--- src/rtl/ram_arb_pkg.sv ---
// Shared types and constants for the RAM port arbiter: requester indices,
// arbitration state and round-robin pointer helpers.
package ram_arb_pkg;

    localparam int REQ_FETCH = 0;
    localparam int REQ_DATA  = 1;
    localparam int REQ_LOAD  = 2;
    localparam int NUM_REQ   = 3;

    typedef logic [NUM_REQ-1:0] req_vec_t;
    typedef logic [1:0]         req_idx_t;

    localparam req_vec_t MASK_LOAD_ONLY = 3'b100;
    localparam req_vec_t MASK_NO_LOAD   = 3'b011;
    localparam req_vec_t MASK_DATA_ONLY = 3'b010;

    typedef enum logic {
        IDLE   = 1'b0,
        ACCESS = 1'b1
    } arb_state_t;

    // Modulo-3 increment; index 3 never occurs but wraps to 0 if it did.
    function automatic req_idx_t next_idx(input req_idx_t idx);
        return (idx >= req_idx_t'(NUM_REQ - 1)) ? req_idx_t'(0) : idx + req_idx_t'(1);
    endfunction

    function automatic req_idx_t onehot_to_idx(input req_vec_t v);
        if (v[REQ_LOAD]) return req_idx_t'(REQ_LOAD);
        if (v[REQ_DATA]) return req_idx_t'(REQ_DATA);
        return req_idx_t'(REQ_FETCH);
    endfunction

endpackage

--- src/rtl/ram_port_arbiter_rr_pick.sv ---
// Combinational round-robin picker: first eligible requester at or after
// the pointer, returned one-hot.
module rr_pick
    import ram_arb_pkg::*;
(
    input  req_vec_t elig_i,
    input  req_idx_t ptr_i,
    output req_vec_t win_o
);

    req_idx_t idx;
    logic     found;

    always_comb begin
        // NOTE: every variable assigned here gets a default first, so no latch is inferred.
        win_o = '0;
        found = 1'b0;
        idx   = ptr_i;
        for (int k = 0; k < NUM_REQ; k++) begin
            if (!found && elig_i[idx]) begin
                win_o[idx] = 1'b1;
                found      = 1'b1;
            end
            idx = next_idx(idx);
        end
    end

endmodule

--- src/rtl/ram_port_arbiter.sv ---
// Single-port RAM arbiter: grants one of fetch/data/loader per cycle, drives
// the RAM for one cycle from a latched access, and returns done/rdata a cycle later.
module ram_port_arbiter
    import ram_arb_pkg::*;
#(
    parameter int DATA_W   = 16,
    parameter int ADDR_W   = 16,
    parameter int LOCK_MAX = 4
) (
    input  logic                           clk,
    input  logic                           reset,
    input  logic                           loader_mode,
    input  logic [NUM_REQ-1:0]             req,
    input  logic [NUM_REQ-1:0]             we,
    input  logic [NUM_REQ-1:0][ADDR_W-1:0] addr,
    input  logic [NUM_REQ-1:0][DATA_W-1:0] wdata,
    input  logic                           lock,
    output logic [NUM_REQ-1:0]             gnt,
    output logic [NUM_REQ-1:0]             done,
    output logic [DATA_W-1:0]              rdata,
    output logic                           ram_write_EN,
    output logic                           ram_read_disEN,
    output logic [ADDR_W-1:0]              ram_read_address,
    output logic [ADDR_W-1:0]              ram_write_address,
    output logic [DATA_W-1:0]              ram_write_value,
    input  logic [DATA_W-1:0]              ram_word
);

    localparam int CNT_W = $clog2(LOCK_MAX + 1);

    arb_state_t         state_q, state_d;
    req_idx_t           ptr_q, ptr_d;
    logic [CNT_W-1:0]   lock_cnt_q, lock_cnt_d;
    logic               prev_data_q, prev_data_d;
    req_idx_t           acc_owner_q, acc_owner_d;
    logic               acc_we_q, acc_we_d;
    logic [ADDR_W-1:0]  acc_addr_q, acc_addr_d;
    logic [DATA_W-1:0]  acc_wdata_q, acc_wdata_d;
    req_vec_t           done_q, done_d;
    logic [DATA_W-1:0]  rdata_q, rdata_d;

    req_vec_t elig_mask;
    req_vec_t elig;
    req_vec_t win;
    req_idx_t win_idx;
    logic     any_gnt;
    logic     lock_hold;
    logic     acc_read;
    logic     acc_write;

    // Eligibility: loader mode is exclusive; otherwise a live data lock
    // restricts the field to data until the counter saturates.
    always_comb begin
        lock_hold = lock && prev_data_q && (lock_cnt_q < CNT_W'(LOCK_MAX));
        if (loader_mode) begin
            elig_mask = MASK_LOAD_ONLY;
        end else if (lock_hold) begin
            elig_mask = MASK_DATA_ONLY;
        end else begin
            elig_mask = MASK_NO_LOAD;
        end
        elig = req_vec_t'(req) & elig_mask;
    end

    rr_pick u_rr_pick (
        .elig_i (elig),
        .ptr_i  (ptr_q),
        .win_o  (win)
    );

    assign gnt     = win;
    assign any_gnt = |win;
    assign win_idx = onehot_to_idx(win);

    // FSM state register.
    always_ff @(posedge clk or negedge reset) begin
        // NOTE: sequential state uses non-blocking assignments only.
        if (!reset) begin
            state_q <= IDLE;
        end else begin
            state_q <= state_d;
        end
    end

    // FSM next state: a grant in any state opens an access next cycle.
    always_comb begin
        state_d = any_gnt ? ACCESS : IDLE;
    end

    // FSM outputs: the latched access drives the RAM only while in ACCESS.
    always_comb begin
        acc_read          = (state_q == ACCESS) && !acc_we_q;
        acc_write         = (state_q == ACCESS) &&  acc_we_q;
        ram_write_EN      = acc_write;
        ram_read_disEN    = !acc_read;
        ram_read_address  = acc_read  ? acc_addr_q  : '0;
        ram_write_address = acc_write ? acc_addr_q  : '0;
        ram_write_value   = acc_write ? acc_wdata_q : '0;
    end

    // Pointer, lock counter, access register and completion next-state.
    always_comb begin
        ptr_d       = any_gnt ? next_idx(win_idx) : ptr_q;
        prev_data_d = win[REQ_DATA];

        if (win[REQ_DATA] && lock) begin
            // A saturated run that still lands on data starts a fresh run.
            lock_cnt_d = (lock_cnt_q >= CNT_W'(LOCK_MAX)) ? CNT_W'(1)
                                                          : lock_cnt_q + CNT_W'(1);
        end else begin
            lock_cnt_d = '0;
        end

        acc_owner_d = acc_owner_q;
        acc_we_d    = acc_we_q;
        acc_addr_d  = acc_addr_q;
        acc_wdata_d = acc_wdata_q;
        if (any_gnt) begin
            acc_owner_d = win_idx;
            acc_we_d    = we[win_idx];
            acc_addr_d  = addr[win_idx];
            acc_wdata_d = wdata[win_idx];
        end

        done_d = '0;
        if (state_q == ACCESS) begin
            done_d[acc_owner_q] = 1'b1;
        end
        rdata_d = acc_read ? ram_word : rdata_q;
    end

    always_ff @(posedge clk or negedge reset) begin
        if (!reset) begin
            ptr_q       <= req_idx_t'(REQ_FETCH);
            lock_cnt_q  <= '0;
            prev_data_q <= 1'b0;
            acc_owner_q <= '0;
            acc_we_q    <= 1'b0;
            acc_addr_q  <= '0;
            acc_wdata_q <= '0;
            done_q      <= '0;
            rdata_q     <= '0;
        end else begin
            ptr_q       <= ptr_d;
            lock_cnt_q  <= lock_cnt_d;
            prev_data_q <= prev_data_d;
            acc_owner_q <= acc_owner_d;
            acc_we_q    <= acc_we_d;
            acc_addr_q  <= acc_addr_d;
            acc_wdata_q <= acc_wdata_d;
            done_q      <= done_d;
            rdata_q     <= rdata_d;
        end
    end

    assign done  = done_q;
    assign rdata = rdata_q;

endmodule

--- config.mk ---
export PLATFORM = ihp-sg13g2
export DESIGN_NAME = ram_port_arbiter
export DESIGN_NICKNAME = d
export VERILOG_FILES = /design/src/rtl/ram_arb_pkg.sv /design/src/rtl/ram_port_arbiter_rr_pick.sv /design/src/rtl/ram_port_arbiter.sv
export SDC_FILE = /design/constraint.sdc
export NUM_CORES = 1
export LEC_CHECK = 0
export BUFFER_PORTS_ARGS = -buffer_cell sg13g2_buf_4
export CAP_MARGIN = 5
export CELL_PAD_IN_SITES_DETAIL_PLACEMENT = 1
export CELL_PAD_IN_SITES_GLOBAL_PLACEMENT = 2
export CORE_MARGIN = 20
export CORE_UTILIZATION = 28
export CTS_BUF_LIST = sg13g2_buf_16
export CTS_CLUSTER_SIZE = 6
export DETAILED_ROUTE_END_ITERATION = 16
export GPL_TIMING_DRIVEN = 0
export HOLD_SLACK_MARGIN = 0.02
export PLACE_DENSITY_LB_ADDON = 0.1
export SYNTH_ARGS = -nofsm -noshare
export SYNTH_HDL_FRONTEND = slang
export SYNTH_SLANG_ARGS = --single-unit
--- constraint.sdc ---
create_clock -name clk -period 1.47 [get_ports clk]
set_clock_uncertainty 0.15 [all_clocks]
set_input_delay 0.147 -clock clk [delete_from_list [all_inputs] [get_ports clk]]
set_output_delay 0.147 -clock clk [all_outputs]
set_load 0.03 [all_outputs]
--- ihp-sg13g2_excerpts/config.mk ---
# Some lines of ihp-sg13g2/config.mk
# A value set with ?= is a default, which the design's own settings replace.
export DONT_USE_CELLS += \
sg13g2_lgcp_1 \
sg13g2_sighold \
sg13g2_slgcp_1 \
sg13g2_dfrbp_2
export IO_PLACER_V ?= Metal2
export IO_PLACER_H ?= Metal3
export CORE_MARGIN ?= 17.5
export PLACE_DENSITY ?= 0.65
export MIN_ROUTING_LAYER    ?= Metal2
export MAX_ROUTING_LAYER    ?= Metal5
--- ihp-sg13g2_excerpts/tech.lef ---
# Some lines of ihp-sg13g2/lef/sg13g2_tech.lef
LAYER Metal1
  TYPE ROUTING ;
  DIRECTION HORIZONTAL ;
  PITCH 0.42 ;
  WIDTH 0.16 ;
END Metal1
LAYER Metal2
  TYPE ROUTING ;
  DIRECTION VERTICAL ;
  PITCH 0.48 ;
  WIDTH 0.20 ;
END Metal2
LAYER Metal3
  TYPE ROUTING ;
  DIRECTION HORIZONTAL ;
  PITCH 0.42 ;
  WIDTH 0.20 ;
END Metal3
LAYER Metal4
  TYPE ROUTING ;
  DIRECTION VERTICAL ;
  PITCH 0.48 ;
  WIDTH 0.20 ;
END Metal4
LAYER Metal5
  TYPE ROUTING ;
  DIRECTION HORIZONTAL ;
  PITCH 0.42 ;
  WIDTH 0.20 ;
END Metal5
# Some lines of ihp-sg13g2/lef/sg13g2_stdcell.lef
SITE CoreSite
  CLASS CORE ;
  SIZE 0.48 BY 3.78 ;
END CoreSite
--- ihp-sg13g2_excerpts/setRC.tcl ---
# Some lines of ihp-sg13g2/setRC.tcl
# kohm/um and pF/um, for estimates until the routed wires are extracted.
set_layer_rc -layer Metal2 -resistance 2.53519E-03 -capacitance 1.69121E-04
set_layer_rc -layer Metal3 -resistance 1.54329E-03 -capacitance 1.82832E-04
set_layer_rc -layer Metal4 -resistance 6.31424E-04 -capacitance 1.66454E-04
set_layer_rc -layer Metal5 -resistance 6.84051E-04 -capacitance 8.57431E-05
set_wire_rc -signal -resistance 2.07259E-03 -capacitance 1.73072E-04
set_wire_rc -clock -resistance 2.48603E-03 -capacitance 1.44812E-04
--- ihp-sg13g2_excerpts/cells.lib ---
/* Excerpt of the cell library that the flow read, with its values unchanged. It holds, for a
   selection of cell families, the type with the most total area after synthesis. Some cells of the
   worst setup path after synthesis are included. Delay tables are given for some arcs of that path,
   cut to the rows and columns near its slews and loads. Other cells, attributes and tables are
   omitted. */
/* ihp-sg13g2/lib/sg13g2_stdcell_typ_1p20V_25C.lib */
library (sg13g2_stdcell_typ_1p20V_25C) {
  delay_model : table_lookup;
  capacitive_load_unit (1,pf);
  leakage_power_unit : "1pW";
  time_unit : "1ns";
  voltage_unit : "1V";
  nom_temperature : 25;
  nom_voltage : 1.2;
  operating_conditions (sg13g2_stdcell_typ_1p20V_25C) {
    process : 1;
    temperature : 25;
    voltage : 1.2;
  }
  lu_table_template (TIMING_DELAY_7x7ds1) {
    variable_1 : input_net_transition;
    variable_2 : total_output_net_capacitance;
  }
  cell (sg13g2_and2_1) {
    area : 9.072;
    cell_leakage_power : 137.61;
    pin (X) {
      direction : "output";
      function : "(A*B)";
      timing () {
        related_pin : "B";
        timing_sense : positive_unate;
        timing_type : combinational;
        cell_rise (TIMING_DELAY_7x7ds1) {
          index_1 ("0.0186, 0.0966, 0.174, 0.3294, 0.6408");
          index_2 ("0.001, 0.0234, 0.039");
          values ( \
            "0.0708644, 0.139707, 0.183297", \
            "0.101782, 0.171414, 0.21506", \
            "0.12286, 0.19369, 0.237393", \
            "0.153264, 0.226618, 0.270243", \
            "0.194895, 0.275986, 0.319144" \
          );
        }
      }
    }
    pin (A) {
      direction : "input";
      capacitance : 0.00254256;
    }
    pin (B) {
      direction : "input";
      capacitance : 0.00253612;
    }
  }
  cell (sg13g2_buf_1) {
    area : 7.2576;
    pin (X) {
      direction : "output";
      function : "A";
      timing () {
        related_pin : "A";
        timing_sense : positive_unate;
        timing_type : combinational;
        cell_rise (TIMING_DELAY_7x7ds1) {
          index_1 ("0.0186, 0.0966");
          index_2 ("0.001, 0.0234, 0.039, 0.0648");
          values ( \
            "0.0497009, 0.115315, 0.158891, 0.230819", \
            "0.0829743, 0.149228, 0.192875, 0.26469" \
          );
        }
      }
    }
    pin (A) {
      direction : "input";
      capacitance : 0.00226339;
    }
  }
  cell (sg13g2_dfrbpq_1) {
    area : 48.9888;
    cell_leakage_power : 510.516;
    pin (Q) {
      direction : "output";
      function : "IQ";
      timing () {
        related_pin : "CLK";
        timing_sense : non_unate;
        timing_type : rising_edge;
        cell_rise (TIMING_DELAY_7x7ds1) {
          index_1 ("0.0186, 0.0966, 0.174");
          index_2 ("0.001, 0.0234");
          values ( \
            "0.156312, 0.221556", \
            "0.193883, 0.259702", \
            "0.219552, 0.28525" \
          );
        }
      }
    }
    pin (CLK) {
      direction : "input";
      capacitance : 0.00276968;
    }
    pin (D) {
      direction : "input";
      capacitance : 0.00141962;
    }
    pin (RESET_B) {
      direction : "input";
      capacitance : 0.00508666;
    }
    ff (IQ,IQN) {
      clear : "RESET_B'";
      clocked_on : "CLK";
      next_state : "D";
    }
  }
  cell (sg13g2_nand3_1) {
    area : 9.072;
    cell_leakage_power : 87.1848;
    pin (Y) {
      direction : "output";
      function : "!(A*B*C)";
    }
    pin (A) {
      direction : "input";
      capacitance : 0.00287977;
    }
    pin (B) {
      direction : "input";
      capacitance : 0.00300949;
    }
    pin (C) {
      direction : "input";
      capacitance : 0.00297917;
    }
  }
}
# The excerpt's cells in the synthesized netlist
[synth_cell_usage] cell="dfrbpq_1" n=60 area_um2=2939.3
[synth_cell_usage] cell="nand3_1" n=67 area_um2=607.8
[synth_cell_usage] cell="and2_1" n=49 area_um2=444.5
[synth_cell_usage] cell="buf_1" n=12 area_um2=87.1
[synth_cell_usage] cell="other types (19)" n=164 area_um2=1779.9
[synth_cell_usage] cell="all cells" n=352 area_um2=5858.7

# Worst setup path after synthesis, arc by arc
# Ideal clock, no wire load.
[synth_path_start] path_type="register to output" launch_clock_arrival_ns=0.0000
[synth_path_arcs] cell="dfrbpq_1" arc="CLK->Q" edge_in_out="rise->rise" input_transition_ns=0.0000 load_cap_pF=0.0113 arc_delay_ns=0.1772
[synth_path_arcs] cell="and2_1" arc="B->X" edge_in_out="rise->rise" input_transition_ns=0.0565 load_cap_pF=0.0023 arc_delay_ns=0.0899
[synth_path_arcs] cell="buf_1" arc="A->X" edge_in_out="rise->rise" input_transition_ns=0.0246 load_cap_pF=0.0146 arc_delay_ns=0.0923
[synth_path_arcs] cell="buf_1" arc="A->X" edge_in_out="rise->rise" input_transition_ns=0.0690 load_cap_pF=0.0533 arc_delay_ns=0.2207
[synth_path_arcs] cell="and2_1" arc="B->X" edge_in_out="rise->rise" input_transition_ns=0.2244 load_cap_pF=0.0300 arc_delay_ns=0.2228
[synth_capture] arrival_ns=0.8029 required_time_ns=1.1730 setup_slack_ns=0.3701

==> metrics.txt <==
outcome=finished with violations; failing checks=fanout limit; CP arrival=1310 ps; clock sink count=60; H-tree levels=4; DRT Metal2 WL=14.09 mm; Overflow after GRT=0; Vias/cell=~5.4; Hold WC Path Type=input port to flip-flop; critical path class=flip-flop to flip-flop; Layout area overhead=102.6%; Slew Limit Fails=0; Cells after Synth=between 300 and 400; DIE HEIGHT=between 150 and 200 um; diode count=0; # Taps=0; vias in the first global route=4366; GPL Wtd Cong=between 0.5 and 0.6; Syn. warnings=1; Nets=844; Vias=3889; max-fanout violation count=1; min cycle time layout=1379 ps; top-level port count=just under 200; drt pass-1 iters=4; Pwr Total=around 0.0066 W; Max IR drop VDD=6.712 mV; RSZ-0062 raised after global routing=no; fin util=58.73%; Cell Area, Synth=5859 sq um; Site Rows=37; Setup violations, final=0; leakage=596.6 nW; initial antenna violation count=0; Post-DP HPWL=approximately 18 mm; Avg Inst Size Synth=between 15 and 20 sq um; Die X=approximately 180 um; post-synthesis sequential area ratio=50.17%; PwrDens=approximately 560 nW/um^2; Starting Density=between 20% and 30%; core area=~20000 sq um; most frequent cells in the layout=buf_4 (207), dlygate4sd3_1 (113), nand2_1 (69); TritonCTS buffer count=17; Fmax=724.9 MHz; clk buf depth=2; clock-pin slew on the worst setup and hold paths=about 20 ps; first-pass GRT wire length=~36 mm; Setup Total Neg Slack=0 ps; CP endpoint kind=flip-flop; Hold Slack=34.68 ps; DR iter-0 viols=146; maximum fanout along the worst path=8; WL per Instance=34.30 um; share of layout cells above drive strength 1=between 30% and 40%; latest clock arrival within the worst-skew pair=210 ps; layout filler cell count=approximately 1300; Remaining DRCs=0; CTS tree=done; Rel. slew slack=just under 90%; Die ar.=34100 sq um; commonest non-fill, non-tap cell in the layout=buf_4; DR WL Metal4=~270 um; Post-Route WL=about 25 mm; Setup crit start kind=flip-flop; FF+latch count, synth=60; clk root buf=buf_16; final worst path period share=a little over nine tenths; pin count of the biggest net entering global routing=17; Metal3 wire len=between 10 and 15 mm; Port Buffers=193; max_cap viols=0; synth unique cells=23; post-route ant nets=0; Required @ worst endpoint=1400 ps; dominant synthesized flop cell=dfrbpq_1; Global Route Usage Sum=9.741%; syn nets=474; Final Hold Fails=0; Slew @ Worst Pin=275.3 ps
-- critical path, stage by stage (launching register included) --
cell,delay [ps]
dfrbpq_2,190
nand3b_1,120
buf_2,100
a21o_1,130
nand2b_1,60
buf_8,100
buf_8,70
buf_4,110
nand3_1,120
nand4_1,90
-- metal layers --
| layer | up-vias | GRT usage, % | share of wire [%] |
|---|---|---|---|
| Metal5 | - | 0 | 0 |
| Metal4 | 0 | 0.06642 | 1.1 |
| Metal3 | 38 | 14.15 | 42 |
| Metal2 | 1848 | 26.17 | 57 |
| Metal1 | 2003 | - | - |
-- cells by family after synthesis --
family          count (synthesis)  synth area share [%]
simple gates                  236                 35.74
flops                          60                 50.17
buf+inv                        35                 8.145
mux                            16                 4.955
compound gates                  4                0.7433
xor+xnor                        1                0.2478
-- power breakdown --
group	switching [W]	internal [W]	total, W
clock network	0.000654	0.00167	0.00233
registers	0.000113	0.00257	0.00268
logic	0.000734	0.000896	0.00163
-- metrics by stage --
| step | instance area (sq um) | setup slack, ps | instances |
|---|---|---|---|
| 5_1_grt | 11870 | 0.2425 | 724 |
| 3_5_place_dp | 8921 | -242.5 | 581 |
| 3_3_place_gp | 8660 | 130.3 | 545 |
| 4_1_cts | 11670 | 3.839 | 718 |
| 6_report | 11870 | 90.59 | 724 |
| 2_1_floorplan | 5859 | 370.1 | 352 |
-- layout make-up --
type	instances	area [sq um]	share of cell area (%)
clock buffers	17	771.1	6.497
plain buffers	28	473.6	3.990
inverters	6	39.92	0.3363
multi-input cells	257	2455	20.68
clock inverters	4	21.77	0.1835
flip-flops and latches	60	2943	24.80
repair buffers	352	5164	43.51
-- flip-flops by register name (all words and copies together), names as in the netlist --
register,flops
acc_addr_q,16
acc_wdata_q,16
rdata,16
done,3
lock_cnt_q,3
ptr_q,2
acc_owner_q,1
acc_we_q,1
prev_data_q,1
state_q,1
-- synthesized netlist by cell type (2+ instances only) --
| library cell | n | area, sq um |
|---|---|---|
| buf_8 | 13 | 306.6 |
| buf_4 | 2 | 29.03 |
| nor4_1 | 2 | 21.77 |
| nand2_1 | 70 | 508.0 |
| a21o_1 | 2 | 25.40 |
| nand3b_1 | 3 | 38.10 |
| nand4_1 | 33 | 359.3 |
| and2_1 | 49 | 444.5 |
| mux2_1 | 16 | 290.3 |
| inv_1 | 4 | 21.77 |
| inv_2 | 2 | 14.52 |
| nor2b_1 | 5 | 45.36 |
| dfrbpq_1 | 60 | 2939 |
| nand3_1 | 67 | 607.8 |
| nor3_1 | 4 | 36.29 |
| buf_1 | 12 | 87.09 |
| buf_2 | 2 | 18.14 |
-- timing repair --
action | CTS | global route
resized for setup | 29 | 34
hold buffers | 113 | 0
hold endpoints to repair | 52 | 0
setup endpoints to repair | 68 | 67
setup buffers | 4 | 6
pin swaps | 1 | 6
-- worst paths after layout --
check                         startpoint  cells after the start         endpoint  slack [ps]
max in group asynchronous          reset                      3         acc_we_q         620
max                        lock_cnt_q[2]                      9   acc_wdata_q[3]          90
min reg2reg                lock_cnt_q[2]                      1    lock_cnt_q[2]         120
max reg2reg                lock_cnt_q[2]                      9   acc_wdata_q[3]          90
min in group asynchronous          reset                      2  acc_wdata_q[14]         170
min                             addr[15]                      3   acc_addr_q[15]          30
Power figures use the tool's default switching activity.
